==> config.mk <==
export PLATFORM = ihp-sg13g2
export DESIGN_NAME = dram_cmd_issuer
export DESIGN_NICKNAME = d
export VERILOG_FILES = /design/src/rtl/dram_pkg.sv /design/src/rtl/dram_bank_table.sv /design/src/rtl/dram_cmd_issuer.sv
export SDC_FILE = /design/constraint.sdc
export NUM_CORES = 1
export LEC_CHECK = 0
export ABC_AREA = 1
export BUFFER_PORTS_ARGS = -buffer_cell sg13g2_buf_4
export CORE_UTILIZATION = 25
export CTS_BUF_LIST = sg13g2_buf_4 sg13g2_buf_8
export DETAILED_ROUTE_END_ITERATION = 10
export GPL_TIMING_DRIVEN = 0
export HOLD_SLACK_MARGIN = 0.03
export SETUP_SLACK_MARGIN = 0.4
export SKIP_LAST_GASP = 1
export SLEW_MARGIN = 20
export SYNTH_ARGS = -nofsm -noshare
export SYNTH_HDL_FRONTEND = slang
export SYNTH_SLANG_ARGS = --single-unit
export TNS_END_PERCENT = 20
==> constraint.sdc <==
create_clock -name clk -period 6.33 [get_ports clk]
set_input_delay 0.3165 -clock clk [delete_from_list [all_inputs] [get_ports clk]]
set_output_delay 0.3165 -clock clk [all_outputs]
set_load 0.01 [all_outputs]
==> src/rtl/dram_pkg.sv <==
// Shared types and constants for the DRAM command issuer: command and state
// enums, request op codes, address field widths and default timings.
package dram_pkg;

    localparam int ADDR_W    = 33;
    localparam int ROW_W     = 15;
    localparam int COL_W     = 8;
    localparam int BA_W      = 2;
    localparam int BG_W      = 2;
    localparam int BANK_W    = BG_W + BA_W;
    localparam int NUM_BANKS = 1 << BANK_W;
    localparam int CNT_W     = 16;

    localparam int DEF_T_RCD   = 24;
    localparam int DEF_T_RP    = 24;
    localparam int DEF_T_CL    = 24;
    localparam int DEF_T_CWL   = 20;
    localparam int DEF_T_BURST = 4;
    localparam int DEF_T_REFI  = 7800;
    localparam int DEF_T_RFC   = 350;

    localparam logic [1:0] OP_RD  = 2'd0;
    localparam logic [1:0] OP_WR  = 2'd1;
    localparam logic [1:0] OP_IF  = 2'd2;
    localparam logic [1:0] OP_ILL = 2'd3;

    typedef enum logic [2:0] {
        CMD_NOP, CMD_ACT, CMD_RD, CMD_WR, CMD_PRE, CMD_PREA, CMD_REF
    } cmd_e;

    typedef enum logic [3:0] {
        ST_IDLE, ST_PRE, ST_WAIT_RP, ST_ACT, ST_WAIT_RCD, ST_CAS, ST_WAIT_DATA,
        ST_REF_PREA, ST_REF_WAIT_RP, ST_REF, ST_REF_WAIT_RFC
    } state_e;

    typedef struct packed {
        logic [ROW_W-1:0] row;
        logic [COL_W-1:0] col;
        logic [BA_W-1:0]  ba;
        logic [BG_W-1:0]  bg;
    } dram_loc_t;

    // Byte-offset bits [5:0] never reach the DRAM, so callers pass [32:6].
    function automatic dram_loc_t decode(input logic [ADDR_W-1:6] a);
        dram_loc_t l;
        l.row = a[32:18];
        l.col = a[17:10];
        l.ba  = a[9:8];
        l.bg  = a[7:6];
        return l;
    endfunction

    function automatic logic [CNT_W-1:0] eff_t(input int t);
        return (t <= 0) ? CNT_W'(1) : CNT_W'(t);
    endfunction

endpackage

==> src/rtl/dram_bank_table.sv <==
// Per-bank open flag and open-row register file, indexed by {bg,ba}.
module dram_bank_table
    import dram_pkg::*;
(
    input  logic              clk,
    input  logic              rst,
    input  logic [BANK_W-1:0] lkp_idx_i,
    output logic              lkp_open_o,
    output logic [ROW_W-1:0]  lkp_row_o,
    input  logic              open_i,
    input  logic [BANK_W-1:0] open_idx_i,
    input  logic [ROW_W-1:0]  open_row_i,
    input  logic              close_i,
    input  logic [BANK_W-1:0] close_idx_i,
    input  logic              close_all_i,
    output logic              any_open_o
);

    logic [NUM_BANKS-1:0]            open_q, open_d;
    logic [NUM_BANKS-1:0][ROW_W-1:0] row_q, row_d;

    always_comb begin
        open_d = open_q;
        row_d  = row_q;
        if (close_all_i) begin
            open_d = '0;
        end else begin
            if (close_i) open_d[close_idx_i] = 1'b0;
            if (open_i) begin
                open_d[open_idx_i] = 1'b1;
                row_d[open_idx_i]  = open_row_i;
            end
        end
    end

    always_ff @(posedge clk or posedge rst) begin
        if (rst) begin
            open_q <= '0;
            row_q  <= '0;
        end else begin
            open_q <= open_d;
            row_q  <= row_d;
        end
    end

    assign lkp_open_o = open_q[lkp_idx_i];
    assign lkp_row_o  = row_q[lkp_idx_i];
    assign any_open_o = |open_q;

endmodule

==> src/rtl/dram_cmd_issuer.sv <==
// Single-request DRAM command issuer with open-page policy.
// Define DRAM_REFRESH_EN to enable periodic PREA/REF refresh.
module dram_cmd_issuer
    import dram_pkg::*;
#(
    parameter int T_RCD   = DEF_T_RCD,
    parameter int T_RP    = DEF_T_RP,
    parameter int T_CL    = DEF_T_CL,
    parameter int T_CWL   = DEF_T_CWL,
    parameter int T_BURST = DEF_T_BURST,
    parameter int T_REFI  = DEF_T_REFI,
    parameter int T_RFC   = DEF_T_RFC
) (
    input  logic              clk,
    input  logic              rst,
    input  logic              req_valid,
    output logic              req_ready,
    input  logic [1:0]        req_op,
    input  logic [ADDR_W-1:0] req_addr,
    output logic              cmd_valid,
    output logic [2:0]        cmd_type,
    output logic [BG_W-1:0]   cmd_bg,
    output logic [BA_W-1:0]   cmd_ba,
    output logic [ROW_W-1:0]  cmd_row,
    output logic [COL_W-1:0]  cmd_col,
    output logic              resp_valid,
    output logic [1:0]        resp_op,
    output logic [ADDR_W-1:0] resp_addr
);

    localparam logic [CNT_W-1:0] TRCD   = eff_t(T_RCD);
    localparam logic [CNT_W-1:0] TRP    = eff_t(T_RP);
    localparam logic [CNT_W-1:0] TRFC   = eff_t(T_RFC);
    localparam logic [CNT_W-1:0] LAT_RD = eff_t(T_CL) + eff_t(T_BURST);
    localparam logic [CNT_W-1:0] LAT_WR = eff_t(T_CWL) + eff_t(T_BURST);

    state_e            state_q;
    logic [CNT_W-1:0]  cnt_q;
    logic [1:0]        op_q;
    logic [ADDR_W-1:0] addr_q;
    dram_loc_t         req_loc, cur_loc;
    logic              lkp_open, any_open;
    logic [ROW_W-1:0]  lkp_row;
    logic              ref_due, ref_done;

    assign req_loc  = decode(req_addr[ADDR_W-1:6]);
    assign cur_loc  = decode(addr_q[ADDR_W-1:6]);
    assign ref_done = (state_q == ST_REF_WAIT_RFC) && (cnt_q == CNT_W'(1));
    assign req_ready = !rst && (state_q == ST_IDLE) && !ref_due;

    dram_bank_table u_banks (
        .clk         (clk),
        .rst         (rst),
        .lkp_idx_i   ({req_loc.bg, req_loc.ba}),
        .lkp_open_o  (lkp_open),
        .lkp_row_o   (lkp_row),
        .open_i      (state_q == ST_ACT),
        .open_idx_i  ({cur_loc.bg, cur_loc.ba}),
        .open_row_i  (cur_loc.row),
        .close_i     (state_q == ST_PRE),
        .close_idx_i ({cur_loc.bg, cur_loc.ba}),
        .close_all_i (ref_done),
        .any_open_o  (any_open)
    );

`ifdef DRAM_REFRESH_EN
    localparam logic [31:0] REFI = 32'(T_REFI);
    logic [31:0] refcnt_q, refcnt_d;
    logic        ref_pend_q;

    assign refcnt_d = (refcnt_q == '0) ? REFI : refcnt_q - 32'd1;

    // A new expiry wins over the clear so a refresh is never silently dropped
    // on the same edge it completes.
    always_ff @(posedge clk or posedge rst) begin
        if (rst) begin
            refcnt_q   <= REFI;
            ref_pend_q <= 1'b0;
        end else begin
            refcnt_q <= refcnt_d;
            if (refcnt_q == '0)  ref_pend_q <= 1'b1;
            else if (ref_done)   ref_pend_q <= 1'b0;
        end
    end

    assign ref_due = ref_pend_q || (refcnt_q == '0);
`else
    logic unused_refi;
    assign unused_refi = (T_REFI != 0);
    assign ref_due     = 1'b0;
`endif

    // Issue states register their command on the edge they are left; waits
    // load T-1 so the next issue state runs exactly T edges later.
    always_ff @(posedge clk or posedge rst) begin
        if (rst) begin
            state_q    <= ST_IDLE;
            cnt_q      <= '0;
            op_q       <= '0;
            addr_q     <= '0;
            cmd_valid  <= 1'b0;
            cmd_type   <= CMD_NOP;
            cmd_bg     <= '0;
            cmd_ba     <= '0;
            cmd_row    <= '0;
            cmd_col    <= '0;
            resp_valid <= 1'b0;
            resp_op    <= '0;
            resp_addr  <= '0;
        end else begin
            cmd_valid  <= 1'b0;
            resp_valid <= 1'b0;
            if (state_q inside {ST_PRE, ST_ACT, ST_CAS}) begin
                cmd_valid <= 1'b1;
                cmd_bg    <= cur_loc.bg;
                cmd_ba    <= cur_loc.ba;
                cmd_row   <= cur_loc.row;
                cmd_col   <= cur_loc.col;
            end
            unique case (state_q)
                ST_IDLE: begin
                    if (ref_due) begin
                        state_q <= any_open ? ST_REF_PREA : ST_REF;
                    end else if (req_valid) begin
                        op_q   <= req_op;
                        addr_q <= req_addr;
                        if (req_op == OP_ILL) begin
                            cnt_q   <= CNT_W'(1);
                            state_q <= ST_WAIT_DATA;
                        end else if (lkp_open && lkp_row == req_loc.row) begin
                            state_q <= ST_CAS;
                        end else if (lkp_open) begin
                            state_q <= ST_PRE;
                        end else begin
                            state_q <= ST_ACT;
                        end
                    end
                end
                ST_PRE: begin
                    cmd_type <= CMD_PRE;
                    cnt_q    <= TRP - CNT_W'(1);
                    state_q  <= (TRP == CNT_W'(1)) ? ST_ACT : ST_WAIT_RP;
                end
                ST_WAIT_RP: begin
                    if (cnt_q == CNT_W'(1)) state_q <= ST_ACT;
                    else                    cnt_q   <= cnt_q - CNT_W'(1);
                end
                ST_ACT: begin
                    cmd_type <= CMD_ACT;
                    cnt_q    <= TRCD - CNT_W'(1);
                    state_q  <= (TRCD == CNT_W'(1)) ? ST_CAS : ST_WAIT_RCD;
                end
                ST_WAIT_RCD: begin
                    if (cnt_q == CNT_W'(1)) state_q <= ST_CAS;
                    else                    cnt_q   <= cnt_q - CNT_W'(1);
                end
                ST_CAS: begin
                    cmd_type <= (op_q == OP_WR) ? CMD_WR : CMD_RD;
                    cnt_q    <= (op_q == OP_WR) ? LAT_WR : LAT_RD;
                    state_q  <= ST_WAIT_DATA;
                end
                ST_WAIT_DATA: begin
                    if (cnt_q == CNT_W'(1)) begin
                        resp_valid <= 1'b1;
                        resp_op    <= op_q;
                        resp_addr  <= addr_q;
                        state_q    <= ST_IDLE;
                    end else begin
                        cnt_q <= cnt_q - CNT_W'(1);
                    end
                end
                ST_REF_PREA: begin
                    cmd_valid <= 1'b1;
                    cmd_type  <= CMD_PREA;
                    cnt_q     <= TRP - CNT_W'(1);
                    state_q   <= (TRP == CNT_W'(1)) ? ST_REF : ST_REF_WAIT_RP;
                end
                ST_REF_WAIT_RP: begin
                    if (cnt_q == CNT_W'(1)) state_q <= ST_REF;
                    else                    cnt_q   <= cnt_q - CNT_W'(1);
                end
                ST_REF: begin
                    cmd_valid <= 1'b1;
                    cmd_type  <= CMD_REF;
                    cnt_q     <= TRFC;
                    state_q   <= ST_REF_WAIT_RFC;
                end
                ST_REF_WAIT_RFC: begin
                    if (cnt_q == CNT_W'(1)) state_q <= ST_IDLE;
                    else                    cnt_q   <= cnt_q - CNT_W'(1);
                end
                default: state_q <= ST_IDLE;
            endcase
        end
    end

endmodule
==> results.json <==
{
  "fin_tns_setup_ps": 0,
  "drt_iter0_markers": 1349,
  "yosysWarningCount": 1,
  "hpwl_um": 79860,
  "cts-root-buf": "buf_8",
  "start_util": 0.2535,
  "rsz0062_at_grt": "no",
  "setup_violations": 0,
  "area_delta_synth_final_pct": 13.37,
  "syn_nets": 2173,
  "ant_nets": 0,
  "die_h_um": 398.5,
  "fin_nets": 2552,
  "metal3_length_um": 47280,
  "crit_fanout": 8,
  "final_cell_mix": "nand2_1, dfrbpq_1, buf_1",
  "numPortBuffers": 101,
  "slowest_delay_ps": 330,
  "die_w_um": 398.5,
  "cpMostUsedCell": "nand2_1",
  "dieArea_mm2": 0.1588,
  "cp_cell_sequence": "buf_4 -> buf_1 -> inv_2 -> buf_4 -> buf_1 -> buf_2 -> buf_1 -> nand3_1 -> nand3_1 -> nand3_1 -> nand3_1 -> nand2_1 -> nor2_1 -> nand2_1 -> nor2_1 -> nand2_1 -> nand2_1 -> nand2_1 -> a21oi_1",
  "ys_ff_latch": 378,
  "wl_metal4_um": 7167,
  "end_kind": "flop",
  "drt_pass1_iterations": 5,
  "reg2reg_slack_ps": 4090,
  "clk_path_buf_depth": 3,
  "place_area_mm2": 0.03609,
  "finalPower_mw": 4.688,
  "min_period_ps": 2617,
  "cp.arrival_ps": 2790,
  "p_per_area_mw_per_mm2": 125.2,
  "worst_slew_pin_slew_ps": 480.7,
  "viasPerCell": 6.799,
  "wire_per_inst_um": 39.89,
  "syn_inst": 2135,
  "wl_metal2_um": 45030,
  "dpl_worst_slack_ps": 3417,
  "wl_um": 100300,
  "gr-usage-all-layers": 0.08027,
  "hold_buffers": 0,
  "drv_fanout": 0,
  "cts.sinks": 378,
  "clk_latency_ps": 310,
  "taps": 0,
  "setup_ws_ps": 3713,
  "required_ps": 6510,
  "antenna_found_initial": 0,
  "seq_area_frac_synth": 0.5605,
  "post-route-period-util": 0.4134,
  "layout_commonest_cell": "nand2_1",
  "holdWs_ps": 186.5,
  "drc": 0,
  "path_class": "input port to flop",
  "drive_gt1_frac": 0.1050,
  "max_freq_mhz": 382.1,
  "synthFlopType": "dfrbpq_1",
  "hp-class": "input port to flop",
  "grt_pass1_vias": 16630,
  "grt_pass1_wl_um": 140900,
  "rows": 95,
  "via_count": 17090,
  "peakVddDrop_mv": 5.072,
  "critPathLaunchType": "input port",
  "ctsResizeCount": 0,
  "coreArea_mm2": 0.1303,
  "cap_violations": 0,
  "grt_max_degree": 9,
  "cts_setup_buffers": 0,
  "leakage_nw": 5972,
  "num_io_pins": 106,
  "globalplace.congestion": 0.4914,
  "syn-cell-area_mm2": 0.03304,
  "status": "complete, no violations",
  "path_clk_slew_ps": 30,
  "diodes": 0,
  "maxSlewViolCount": 0,
  "yosysUniqueCellTypes": 32,
  "stdcell_area_mm2": 0.03745,
  "cts_made_buffers": 57,
  "finalClockSkew_ps": 16.00,
  "syn_avg_cell_area_um2": 15.47,
  "slew_headroom": 0.8083,
  "grt-ovfl-total": 0,
  "htreeDepth": 3,
  "cts_tree": "built",
  "hold_viol_final": 0,
  "worst_path_max_delay_cell": "buf_1"
}
## path summary, 6_finish.rpt
path,from,end,depth (start not counted)
worst max-delay path,req_addr[8],state_q[2],19
worst min-delay path,req_addr[4],addr_q[4],3
worst max register to register,state_q[2],u_banks.row_q[179],15
worst min register to register,u_banks.row_q[156],u_banks.row_q[156],2
max in group asynchronous,rst,u_banks.row_q[193],6
min in group asynchronous,rst,u_banks.row_q[151],4
## logic make-up after synthesis
logic type,Yosys count,share of synthesized area
XOR/XNOR,8,0.003515
flip-flops,378,0.5605
buffers and inverters,310,0.07310
AND/OR/NAND/NOR,1023,0.2471
AO/OA/AOI/OAI,414,0.1147
multiplexers,2,0.001098
## critical path: cells and delay by family
family,cells,cell delay (ps)
simple gates,11,1110
compound gates,1,70
buf+inv,7,1290
## cell type report
type / instances / area (um^2)
Timing Repair Buffer: 320 / 3055
Buffer: 178 / 1660
Clock buffer: 57 / 1344
Sequential cell: 378 / 18520
Fill cell: 8739 / 92860
Clock inverter: 2 / 16.33
Inverter: 132 / 756.6
Multi-Input combinational cell: 1447 / 12100
## flip-flops by register name, summed over array words and instances, names as in the netlist, 3 cells and up
name / cells
addr_q: 33
cmd_col: 8
cmd_row: 15
cmd_type: 3
cnt_q: 16
resp_addr: 33
state_q: 4
u_banks.open_q: 16
u_banks.row_q: 240
## metal layers
metal   global-route usage  up-vias  share of wire
Metal5           0.0008778        -         0.0080
Metal4            0.005084       49          0.071
Metal3              0.1366      769           0.47
Metal2              0.1826     8289           0.45
Metal1                   -     7986              -
## cell usage after synthesis, types with 8 or more instances
library cell | number | area [um^2]
nand2_1 | 579 | 4202
dfrbpq_1 | 378 | 18520
o21ai_1 | 311 | 2821
nand3_1 | 190 | 1724
nor2_1 | 127 | 921.7
inv_1 | 120 | 653.2
buf_1 | 106 | 769.3
a21oi_1 | 94 | 852.8
nand2b_1 | 56 | 508.0
buf_2 | 48 | 435.5
nand3b_1 | 25 | 317.5
buf_4 | 17 | 246.8
nor3_1 | 13 | 117.9
inv_2 | 8 | 58.06
nor2_2 | 8 | 87.09
## report_power, final
group | internal [mW] | switching, mW | total [mW]
Sequential | 3.20 | 0 | 3.20
Clock | 0.666 | 0.617 | 1.29
Combinational | 0.0573 | 0.143 | 0.200
## metrics by stage
step / std cells / util
6_report: 2514 / 0.2874
5_1_grt: 2514 / 0.2874
4_1_cts: 2514 / 0.2874
3_5_place_dp: 2455 / 0.2770
3_3_place_gp: 2236 / 0.2648
2_1_floorplan: 2135 / -
Note: power is estimated with default switching activity, not from simulation.
